[config.mk]
export PLATFORM = asap7
export DESIGN_NAME = gate_op_arbiter_flat
export DESIGN_NICKNAME = d
export VERILOG_FILES = /design/src/rtl/gate_op_arbiter_if.sv /design/src/rtl/gate_op_arbiter.sv /design/src/flat_wrapper.sv
export SDC_FILE = /design/constraint.sdc
export NUM_CORES = 1
export LEC_CHECK = 0
export BUFFER_PORTS_ARGS = -buffer_cell BUFx2_ASAP7_75t_R
export CAP_MARGIN = 20
export CORE_ASPECT_RATIO = 2
export CORE_MARGIN = 1
export CORE_UTILIZATION = 47
export CORNER = TC
export DETAILED_ROUTE_END_ITERATION = 6
export PLACE_DENSITY = 0.71
export SKIP_LAST_GASP = 1
export SLEW_MARGIN = 25
export SYNTH_ARGS = -nofsm -noshare
export SYNTH_HDL_FRONTEND = slang
export SYNTH_SLANG_ARGS = --single-unit
[constraint.sdc]
# times in ps, capacitances in fF
create_clock -name clk -period 350 [get_ports clk]
set_input_delay 17.5 -clock clk [delete_from_list [all_inputs] [get_ports clk]]
set_output_delay 17.5 -clock clk [all_outputs]
set_load 10 [all_outputs]
[src/rtl/gate_op_arbiter_if.sv]
// rtl/gate_op_arbiter_if.sv - request/operand/response bundle between two requesters and the gate-op arbiter
interface gate_op_arbiter_if #(
  parameter int WIDTH = 8
) ();
  logic [1:0]       req_i;
  logic [2:0]       op0_i;
  logic [2:0]       op1_i;
  logic [WIDTH-1:0] a0_i;
  logic [WIDTH-1:0] b0_i;
  logic [WIDTH-1:0] a1_i;
  logic [WIDTH-1:0] b1_i;
  logic [1:0]       gnt_o;
  logic             rsp_valid_o;
  logic             rsp_ready_i;
  logic             rsp_id_o;
  logic [WIDTH-1:0] y_o;
  logic             err_o;

  modport master (
    output req_i, op0_i, op1_i, a0_i, b0_i, a1_i, b1_i, rsp_ready_i,
    input  gnt_o, rsp_valid_o, rsp_id_o, y_o, err_o
  );

  modport slave (
    input  req_i, op0_i, op1_i, a0_i, b0_i, a1_i, b1_i, rsp_ready_i,
    output gnt_o, rsp_valid_o, rsp_id_o, y_o, err_o
  );
endinterface

[src/rtl/gate_op_arbiter.sv]
// rtl/gate_op_arbiter.sv - two-requester arbiter feeding a registered bitwise gate unit
// GATE_ARB_FIXED_PRIO_EN selects fixed priority (requester 0 wins ties) instead of round-robin.
module gate_op_arbiter #(
  parameter int WIDTH = 8
) (
  input  logic            clk,
  input  logic            rst_n,
  gate_op_arbiter_if.slave bus
);
  typedef enum logic [1:0] {S_IDLE, S_EXEC, S_DONE} state_t;

  state_t           r_state;
  logic [2:0]       r_op;
  logic [WIDTH-1:0] r_a;
  logic [WIDTH-1:0] r_b;
  logic             r_id;
  logic [1:0]       r_gnt;
  logic             r_rsp_valid;
  logic             r_rsp_id;
  logic [WIDTH-1:0] r_y;
  logic             r_err;

  logic             w_win;
  logic [2:0]       w_op;
  logic [WIDTH-1:0] w_a;
  logic [WIDTH-1:0] w_b;
  logic [WIDTH-1:0] w_y;
  logic             w_err;

`ifdef GATE_ARB_FIXED_PRIO_EN
  assign w_win = ~bus.req_i[0];
`else
  // r_last holds the index granted most recently; a tie goes to the other one
  logic r_last;
  assign w_win = (bus.req_i == 2'b11) ? ~r_last : bus.req_i[1];
`endif

  assign w_op = w_win ? bus.op1_i : bus.op0_i;
  assign w_a  = w_win ? bus.a1_i  : bus.a0_i;
  assign w_b  = w_win ? bus.b1_i  : bus.b0_i;

  always_comb begin
    w_y   = '0;
    w_err = 1'b0;
    case (r_op)
      3'd0:    w_y = r_a & r_b;
      3'd1:    w_y = r_a | r_b;
      3'd2:    w_y = ~r_a;
      3'd3:    w_y = ~(r_a & r_b);
      3'd4:    w_y = ~(r_a | r_b);
      3'd5:    w_y = r_a ^ r_b;
      3'd6:    w_y = ~(r_a ^ r_b);
      default: w_err = 1'b1;
    endcase
  end

  always_ff @(posedge clk or negedge rst_n) begin
    if (!rst_n) begin
      r_state     <= S_IDLE;
      r_op        <= '0;
      r_a         <= '0;
      r_b         <= '0;
      r_id        <= 1'b0;
      r_gnt       <= 2'b00;
      r_rsp_valid <= 1'b0;
      r_rsp_id    <= 1'b0;
      r_y         <= '0;
      r_err       <= 1'b0;
`ifndef GATE_ARB_FIXED_PRIO_EN
      r_last      <= 1'b1;
`endif
    end else begin
      r_gnt <= 2'b00;
      case (r_state)
        S_IDLE: begin
          if (|bus.req_i) begin
            r_op    <= w_op;
            r_a     <= w_a;
            r_b     <= w_b;
            r_id    <= w_win;
            r_gnt   <= w_win ? 2'b10 : 2'b01;
`ifndef GATE_ARB_FIXED_PRIO_EN
            r_last  <= w_win;
`endif
            r_state <= S_EXEC;
          end
        end
        S_EXEC: begin
          r_y         <= w_y;
          r_err       <= w_err;
          r_rsp_id    <= r_id;
          r_rsp_valid <= 1'b1;
          r_state     <= S_DONE;
        end
        S_DONE: begin
          if (bus.rsp_ready_i) begin
            r_rsp_valid <= 1'b0;
            r_state     <= S_IDLE;
          end
        end
        default: r_state <= S_IDLE;
      endcase
    end
  end

  assign bus.gnt_o       = r_gnt;
  assign bus.rsp_valid_o = r_rsp_valid;
  assign bus.rsp_id_o    = r_rsp_id;
  assign bus.y_o         = r_y;
  assign bus.err_o       = r_err;
endmodule

[src/flat_wrapper.sv]
// flat-port wrapper written by rule: the top's interface ports become plain ports
module gate_op_arbiter_flat 
#(
  parameter int WIDTH = 8
)
  (clk, rst_n, bus_req_i, bus_op0_i, bus_op1_i, bus_a0_i, bus_b0_i, bus_a1_i, bus_b1_i, bus_rsp_ready_i, bus_gnt_o, bus_rsp_valid_o, bus_rsp_id_o, bus_y_o, bus_err_o);
  gate_op_arbiter_if #(.WIDTH(WIDTH)) bus_i ();
  input  logic clk;
  input  logic rst_n;
  input wire logic [$bits(bus_i.req_i)-1:0] bus_req_i;
  input wire logic [$bits(bus_i.op0_i)-1:0] bus_op0_i;
  input wire logic [$bits(bus_i.op1_i)-1:0] bus_op1_i;
  input wire logic [$bits(bus_i.a0_i)-1:0] bus_a0_i;
  input wire logic [$bits(bus_i.b0_i)-1:0] bus_b0_i;
  input wire logic [$bits(bus_i.a1_i)-1:0] bus_a1_i;
  input wire logic [$bits(bus_i.b1_i)-1:0] bus_b1_i;
  input wire logic [$bits(bus_i.rsp_ready_i)-1:0] bus_rsp_ready_i;
  output wire logic [$bits(bus_i.gnt_o)-1:0] bus_gnt_o;
  output wire logic [$bits(bus_i.rsp_valid_o)-1:0] bus_rsp_valid_o;
  output wire logic [$bits(bus_i.rsp_id_o)-1:0] bus_rsp_id_o;
  output wire logic [$bits(bus_i.y_o)-1:0] bus_y_o;
  output wire logic [$bits(bus_i.err_o)-1:0] bus_err_o;
  assign bus_i.req_i = bus_req_i;
  assign bus_i.op0_i = bus_op0_i;
  assign bus_i.op1_i = bus_op1_i;
  assign bus_i.a0_i = bus_a0_i;
  assign bus_i.b0_i = bus_b0_i;
  assign bus_i.a1_i = bus_a1_i;
  assign bus_i.b1_i = bus_b1_i;
  assign bus_i.rsp_ready_i = bus_rsp_ready_i;
  assign bus_gnt_o = bus_i.gnt_o;
  assign bus_rsp_valid_o = bus_i.rsp_valid_o;
  assign bus_rsp_id_o = bus_i.rsp_id_o;
  assign bus_y_o = bus_i.y_o;
  assign bus_err_o = bus_i.err_o;
  gate_op_arbiter #(.WIDTH(WIDTH)) u_core (.clk(clk), .rst_n(rst_n), .bus(bus_i));
endmodule
==> qor.json, run 1 <==
{
  "run_status": "complete, no violations",
  "start_util_pct": 48.87,
  "timing.slew.headroom_pct": 51.75,
  "layout-drive-gt1-share_pct": 40.32,
  "finalWeightedCongestion": 0.4920,
  "routed-wl-m4_um": 56,
  "crit_share_post_route_pct": 79.32,
  "grt_util_all_layers_pct": 7.394,
  "grt_start_max_net_pins": 37,
  "worstHoldPathType": "primary input to asynchronous set/reset pin",
  "post_drt_wl_per_cell_um": 1.522,
  "cts_tree": "done",
  "totalWireLength_um": 703,
  "synth.distinct_cells": 34,
  "crit_path_cell_trace": "OA211x2, NOR2x1, AO221x2, BUFx2",
  "cpLargestDelayFamily": "compound AO/OA/AOI/OAI gates",
  "ios": 56,
  "path_clk_slew_ps": 22,
  "power.ir.vdd_worst_mv": 4.810,
  "cts_root_buf": "BUFx4",
  "syn-instance-count": 261,
  "peak_per_stage_delay_on_the_critical_path_ps": 97,
  "via_per_inst": 5.987,
  "dpl.hpwl_um": 521.9,
  "fp-row-count": 45,
  "post_synth.cell_area_avg_sq_um": 0.1400,
  "fin_setup_tns_ps": 0,
  "rsz_0062_raised_after_global_routing": "false",
  "layout.cells.non_filler": 462,
  "drtPass1Iterations": 4,
  "htree_levels": 2,
  "die_w_um": 8.235,
  "synth-seq-area-share_pct": 37.34,
  "cts_buf_count": 5,
  "synth-seq-cells": 36,
  "ant_nets": 0,
  "global_route_wire_length_before_repair_mm": 1.133,
  "maxSlewViolCount": 0,
  "critical_path_required_ps": 388,
  "clock_sinks": 36,
  "timing.max_cap.violations": 0,
  "port_buffers": 55,
  "vias": 2766,
  "crit_arrival_ps": 316,
  "drcViolationCount": 0,
  "core_area_sq_um": 74.80,
  "cts_setup_buffers": 0,
  "min_period_ps": 277.6,
  "worst_setup_path_start_kind": "register",
  "drt-m2-wl_um": 220,
  "die_height_um": 14.47,
  "grt_overflow": 0,
  "antenna-diode-count": 0,
  "p_per_area_nw_per_um2": 21200,
  "layout-area-overhead-vs-synth_pct": 23.89,
  "clock_path_buffers": 2,
  "worst-path-buf-inv": 1,
  "wl_m3_um": 387,
  "finish.net_count": 415,
  "clk_latency_ps": 55,
  "total_power_mw": 0.9602,
  "num-fill-cells": 403,
  "final.setup_skew_ps": 3.402,
  "die_area_sq_um": 119.2,
  "worstSetupEndpointType": "register",
  "drt_iter0_drc": 87,
  "cpMaxStageDelayCell": "OA211x2",
  "place_inst": 414,
  "synthesis.area_sq_um": 36.55,
  "worst_slew_pin_slew_ps": 154.4,
  "leakage_nw": 28.80,
  "timing.critical_path.fanout_max": 22,
  "max_freq_mhz": 3602,
  "timing.setup.critical_path_class": "register to register",
  "synth_warnings": 1,
  "grt_pass1_vias": 2640,
  "timing_hold_violations_final": 0,
  "report.final.setup_viol": 0
}
[state kept, by name, indices dropped and copies added, names as in the netlist]
name / cells
u_core.bus.err_o: 1
u_core.bus.rsp_id_o: 1
u_core.r_id: 1
u_core.r_b: 8
u_core.r_last: 1
u_core.r_a: 8
u_core.r_op: 3
u_core.bus.gnt_o: 2
u_core.r_state: 2
u_core.bus.rsp_valid_o: 1
u_core.bus.y_o: 8
[through the flow]
step	setup slack [ps]	hold WS, ps	cell area (sq um)	util, %
final	72.36	1.689	45.29	60.55
after global routing	66.91	0.9055	45.29	60.55
after CTS	76.11	2.312	45.29	60.55
after detailed placement	75.53	44.43	41.51	55.50
after global placement	78.46	44.39	41.51	55.50
after floorplan	108.7	-9.168	38.08	-
[placed cells by master (no fill, tap or decap), drive strengths merged]
cell,synthesis,final
OR2,2,2
AO22,2,2
NAND2,10,10
OAI22,1,1
AO222,1,1
AOI21,4,4
NAND3,2,2
INV,32,32
NOR2,22,22
AOI22,11,11
AOI211,1,1
OA22,1,1
TIEHI,1,36
OA211,11,11
XNOR2,1,1
AND4,6,6
OR3,9,9
AO21,13,13
OA21,7,7
BUF,31,107
DFFASRHQN,36,36
OR4,14,14
OAI21,7,7
AO32,1,1
AND3,8,8
AND2,6,6
XOR2,1,1
AO221,20,20
[Yosys cell counts (all sizes together)]
| library cell | n | area share, % |
|---|---|---|
| AND2 | 6 | 1.4 |
| AND3 | 8 | 1.9 |
| AND4 | 6 | 1.7 |
| AO21 | 13 | 3.1 |
| AO22 | 2 | 0.72 |
| AO221 | 20 | 8.4 |
| AO222 | 1 | 0.48 |
| AO32 | 1 | 0.32 |
| AOI21 | 4 | 1.3 |
| AOI211 | 1 | 0.48 |
| AOI22 | 11 | 4.4 |
| BUF | 31 | 9.7 |
| DFFASRHQN | 36 | 37 |
| INV | 32 | 4.2 |
| NAND2 | 10 | 2.4 |
| NAND3 | 2 | 0.88 |
| NOR2 | 22 | 5.3 |
| OA21 | 7 | 2.0 |
| OA211 | 11 | 3.5 |
| OA22 | 1 | 0.40 |
| OAI21 | 7 | 2.2 |
| OAI22 | 1 | 0.40 |
| OR2 | 2 | 0.48 |
| OR3 | 9 | 2.2 |
| OR4 | 14 | 3.9 |
| TIEHI | 1 | 0.12 |
| XNOR2 | 1 | 0.44 |
| XOR2 | 1 | 0.44 |
[metal layers]
layer | part of all wire, % | track usage [%] | vias to the layer above
M1 | - | - | 1114
M2 | 31 | 12.40 | 1492
M3 | 55 | 16.98 | 126
M4 | 8.0 | 2.978 | 34
M5 | 5.5 | 3.368 | 0
M6 | 0 | 0 | 0
M7 | 0 | 0 | -
[power by group]
| part | internal [mW] | switching (mW) | total [mW] |
|---|---|---|---|
| clock | 0.0406 | 0.0380 | 0.0786 |
| sequential | 0.208 | 0.0842 | 0.292 |
| combinational | 0.265 | 0.324 | 0.589 |
[worst reg2reg max path: cells and delay by family, from the launching register on]
| kind | cells | stage delay (ps) |
|---|---|---|
| AOI/OAI and AO/OA | 2 | 125 |
| buffers and inverters | 1 | 18 |
| DFF | 1 | 87 |
| and+or+nand+nor | 1 | 30 |
[cell type report]
| type | count | area [sq um] | share of cell area [%] |
|---|---|---|---|
| inverter | 32 | 1.531 | 3.381 |
| multi-input combinational | 161 | 17.77 | 39.25 |
| tap | 90 | 2.624 | 5.795 |
| sequential | 36 | 13.65 | 30.14 |
| tie | 36 | 1.575 | 3.477 |
| timing repair buffer | 100 | 7.348 | 16.23 |
| clock buffer | 7 | 0.7873 | 1.739 |
[what timing repair did]
item / CTS / global route
hold endpoints to repair: 55 / 0
hold buffers: 41 / 0
endpoints found under the setup margin: 0 / 0
gates resized for setup: 0 / 0
[final timing paths]
kind	slack, ps	start	endpoint	depth (start not counted)
setup / recovery	72	u_core.r_state[1]	u_core.r_b[5]	4
hold / removal	2	rst_n	u_core.r_state[1]	2
setup reg to reg	72	u_core.r_state[1]	u_core.r_b[5]	4
hold reg to reg	57	u_core.bus.y_o[5]	u_core.bus.y_o[5]	1
max in group asynchronous	276	rst_n	u_core.r_last	2
min in group clk	4	bus_a0_i[4]	u_core.r_a[4]	3
[cell families (layout without fill, tap and decap cells)]
group	count (synthesis)	after routing	synth area share, %
other	1	36	0.1197
flip-flops	36	36	37.34
AO/OA/AOI/OAI	80	80	27.64
AND/OR/NAND/NOR	79	79	20.10
buffers and inverters	63	139	13.92
XOR/XNOR	2	2	0.8775
Power figures use the tool's default switching activity.
==> run 2, diff against run 1 <==
- ABC_AREA: unset -> 1
- PLACE_DENSITY: 0.71 -> 0.73
- clock period: 350 -> 226 ps (I/O delays scaled with it)
==> run 2 against run 1 <==
Effect of this change: synthesized cell count increased by 25%; register-to-register slack got worse by 66 ps; sequential cell count unchanged; first-iteration DRC count decreased by 83%.
==> qor.json, run 2 <==
{
  "cpMaxStageDelayCell": "DFFASRHQNx1",
  "worstHoldPathType": "primary input to register",
  "yosys.area_share.simple": {"value": 41.45, "unit": "%", "change": "+21 points"},
  "cts_tree": "done",
  "layout_common_cells": "136 x BUFx2, 93 x NAND2x1, 56 x INVx1",
  "post_drt_wl_per_cell": {"value": 1.272, "unit": "um", "change": "-16%"},
  "power.ir.vdd_worst": {"value": 5.943, "unit": "mV", "change": "+24%"},
  "synth-seq-area-share": {"value": 32.39, "unit": "%", "change": "-4.9 points"},
  "worst_slew_pin_slew": {"value": 101.1, "unit": "ps", "change": "-53.33 ps"},
  "post_synth_fa_ha_maj_area_fraction": {"value": 0, "unit": "%", "change": "unchanged"},
  "routed-wl-m4": {"value": 47, "unit": "um", "change": "-16%"},
  "synth_comb_area_leader": "simple AND/OR/NAND/NOR gates",
  "finalWeightedCongestion": {"value": 0.4786, "change": "-2.7%"},
  "finish.net_count": {"value": 555, "change": "+34%"},
  "grt_util_all_layers": {"value": 7.679, "unit": "%", "change": "+0.29 points"},
  "peak_per_stage_delay_on_the_critical_path": {"value": 72, "unit": "ps", "change": "-25 ps"},
  "post_synth.cell_area_avg": {"value": 0.1289, "unit": "sq um", "change": "-8.0%"},
  "synth_area_leaders": "DFFASRHQNx1 32%, NAND2x1 19%, NAND3x1 9.5%",
  "synth.distinct_cells": {"value": 22, "change": "-35%"},
  "crit_start": "u_core.r_op[0]",
  "synth_compound_area_share": {"value": 13.01, "unit": "%", "change": "-15 points"},
  "drt_iter0_drc": {"value": 15, "change": "-83%"},
  "timing.critical_path.fanout_max": {"value": 7, "change": "-68%"},
  "async_reset_ff_share": {"value": 100.0, "unit": "%", "change": "unchanged"},
  "via_per_inst": {"value": 5.149, "change": "-14%"},
  "report.final.setup_viol": {"value": 0, "change": "unchanged"},
  "leakage": {"value": 38.98, "unit": "nW", "change": "+35%"},
  "cts_root_buf": "BUFx4",
  "dpl-instance-area": {"value": 51.13, "unit": "sq um", "change": "+23%"},
  "syn-instance-count": {"value": 327, "change": "+25%"},
  "place_inst": {"value": 521, "change": "+26%"},
  "max_freq": {"value": 4550, "unit": "MHz", "change": "+26%"},
  "reg2reg_slack": {"value": 6, "unit": "ps", "change": "-66 ps"},
  "synth_warnings": {"value": 1, "change": "unchanged"},
  "final_common_cell": "BUFx2",
  "cp_common_cell": "NAND2x1",
  "htree_levels": {"value": 2, "change": "unchanged"},
  "final.setup_skew": {"value": 2.389, "unit": "ps", "change": "-1.013 ps"},
  "worstSetupEndpointType": "register",
  "port_buffers": {"value": 55, "change": "unchanged"},
  "ant_nets": {"value": 0, "change": "unchanged"},
  "timing_hold_violations_final": {"value": 0, "change": "unchanged"},
  "timing.slew.headroom": {"value": 68.41, "unit": "%", "change": "+17 points"},
  "synthesis.area": {"value": 42.14, "unit": "sq um", "change": "+15%"},
  "fin_setup_tns": {"value": 0, "unit": "ps", "change": "unchanged"},
  "rsz_0062_raised_after_global_routing": "true",
  "maxSlewViolCount": {"value": 0, "change": "unchanged"},
  "worst_setup_path_start_kind": "register",
  "timing.max_cap.violations": {"value": 0, "change": "unchanged"},
  "synth-seq-cells": {"value": 36, "change": "unchanged"},
  "reg2reg_to": "u_core.bus.y_o[7]",
  "crit_arrival": {"value": 258, "unit": "ps", "change": "-57 ps"},
  "grt_start_max_net_pins": {"value": 23, "change": "-38%"},
  "fp-row-count": {"value": 49, "change": "+8.9%"},
  "ios": {"value": 56, "change": "unchanged"},
  "vias": {"value": 3146, "change": "+14%"},
  "die_area": {"value": 133.8, "unit": "sq um", "change": "+12%"},
  "drtPass1Iterations": {"value": 2, "change": "-2"},
  "drt-m2-wl": {"value": 234, "unit": "um", "change": "+6.4%"},
  "yosysTopAreaCellShare": {"value": 32.39, "unit": "%", "change": "-4.9 points"},
  "post_synth_xor_area_fraction": {"value": 3.045, "unit": "%", "change": "+2.2 points"},
  "crit_share_post_route": {"value": 97.24, "unit": "%", "change": "+18 points"},
  "post-route-util": {"value": 66.09, "unit": "%", "change": "+5.5 points"},
  "run_status": "complete, no violations",
  "dominantRegCellSynth": "DFFASRHQNx1",
  "grt_pass1_vias": {"value": 3172, "change": "+20%"},
  "clk_latency": {"value": 56, "unit": "ps", "change": "about the same"},
  "timing.setup.critical_path_class": "register to register",
  "antenna-diode-count": {"value": 0, "change": "unchanged"},
  "die_w": {"value": 8.695, "unit": "um", "change": "+5.6%"},
  "die_height": {"value": 15.39, "unit": "um", "change": "+6.4%"},
  "global_route_wire_length_before_repair": {"value": 1.341, "unit": "mm", "change": "+18%"},
  "cts_buf_count": {"value": 5, "change": "unchanged"},
  "synthMostInstantiatedCell": "NAND2x1",
  "ff2ff_path_depth": {"value": 7, "change": "+3"},
  "drcViolationCount": {"value": 0, "change": "unchanged"},
  "layout-drive-gt1-share": {"value": 37.82, "unit": "%", "change": "-2.5 points"},
  "path_clk_slew": {"value": 25, "unit": "ps", "change": "+4 ps"},
  "clock_sinks": {"value": 36, "change": "unchanged"},
  "p_per_area": {"value": 30020, "unit": "nW/um^2", "change": "+42%"},
  "start_util": {"value": 47.95, "unit": "%", "change": "-0.92 points"},
  "synth.largest_area_cell": "DFFASRHQNx1",
  "final_area": {"value": 58.07, "unit": "sq um", "change": "+28%"},
  "critical_path_required": {"value": 265, "unit": "ps", "change": "-124 ps"},
  "rr_startpoint": "u_core.r_op[0]",
  "grt_overflow": {"value": 0, "change": "unchanged"},
  "clock_path_buffers": {"value": 2, "change": "unchanged"},
  "layout-area-overhead-vs-synth_pct": 37.82,
  "layout.cells.non_filler": {"value": 611, "change": "+32%"},
  "crit_path_cell_trace": "BUFx3, NAND2x2, NOR2x2, NAND2x1, NAND2x1, NOR2x1, AOI21x1",
  "totalWireLength": {"value": 777, "unit": "um", "change": "+11%"},
  "core_area": {"value": 87.87, "unit": "sq um", "change": "+17%"},
  "wl_m3": {"value": 446, "unit": "um", "change": "+15%"},
  "min_period": {"value": 219.8, "unit": "ps", "change": "-57.88 ps"},
  "synth.cells.most_frequent": "93 x NAND2x1, 56 x INVx1, 36 x DFFASRHQNx1",
  "crit_end": "u_core.bus.y_o[7]",
  "dpl.hpwl": {"value": 588.2, "unit": "um", "change": "+13%"}
}
[run 2: area by class of cell]
type	count	area, sq um
Clock inverter	1	0.07290
Fill cell	469	29.80
Multi-Input combinational cell	217	24.25
Tap cell	98	2.858
Clock buffer	7	0.8602
Inverter	59	2.654
Timing Repair Buffer	157	12.16
Tie cell	36	1.575
Sequential cell	36	13.65
[run 2: logic make-up after synthesis]
kind of cell / count (synthesis)
flops: 36
buf+inv: 73
xor+xnor: 8
compound gates: 44
other cells: 1
simple gates: 165
[run 2: repair_timing]
item	CTS	global route
gates resized for setup	0	1
hold endpoints to repair	56	0
hold buffers	81	0
setup buffers	0	1
endpoints found under the setup margin	0	11
[run 2: how the worst min path moves through the flow]
stage,start,to,slack [ps],depth (start not counted)
3_5_place_dp,bus_b1_i[2],u_core.r_b[2],34,3
2_1_floorplan,rst_n,u_core.r_last,-15,0
6_report,bus_a1_i[6],u_core.r_a[6],3,5
4_1_cts,bus_rsp_ready_i,u_core.r_state[1],2,4
3_3_place_gp,bus_b1_i[0],u_core.r_b[0],34,3
5_1_grt,bus_rsp_ready_i,u_core.r_state[1],2,4
[run 2: per-stage QoR]
step           hold slack (ps)  power (mW)  worst slack, ps
2_1_floorplan           -15.37       1.429            6.197
6_report                 2.897       1.743            6.240
3_5_place_dp             33.62       1.589            1.623
4_1_cts                  2.039       1.747            2.737
3_3_place_gp             33.81       1.573            6.006
5_1_grt                  2.031       1.817          -0.9696
[run 2: power by group]
part / internal (mW) / total, mW / switching (mW)
Sequential: 0.325 / 0.391 / 0.0656
Clock: 0.0712 / 0.137 / 0.0653
Combinational: 0.438 / 1.22 / 0.777
[run 2: critical path: cells and delay by family, from the launching register on]
| kind | cells | cell delay (ps) |
|---|---|---|
| DFF | 1 | 72 |
| buffers and inverters | 1 | 30 |
| and+or+nand+nor | 5 | 87 |
| AOI/OAI and AO/OA | 1 | 13 |
[run 2: routing by layer]
layer | share of wire, % | track usage [%] | up-vias
M4 | 6.0 | 1.858 | 39
M7 | 0 | 0 | -
M1 | - | - | 1331
M6 | 0 | 0 | 0
M2 | 30 | 13.10 | 1662
M5 | 6.2 | 4.009 | 0
M3 | 57 | 17.94 | 114
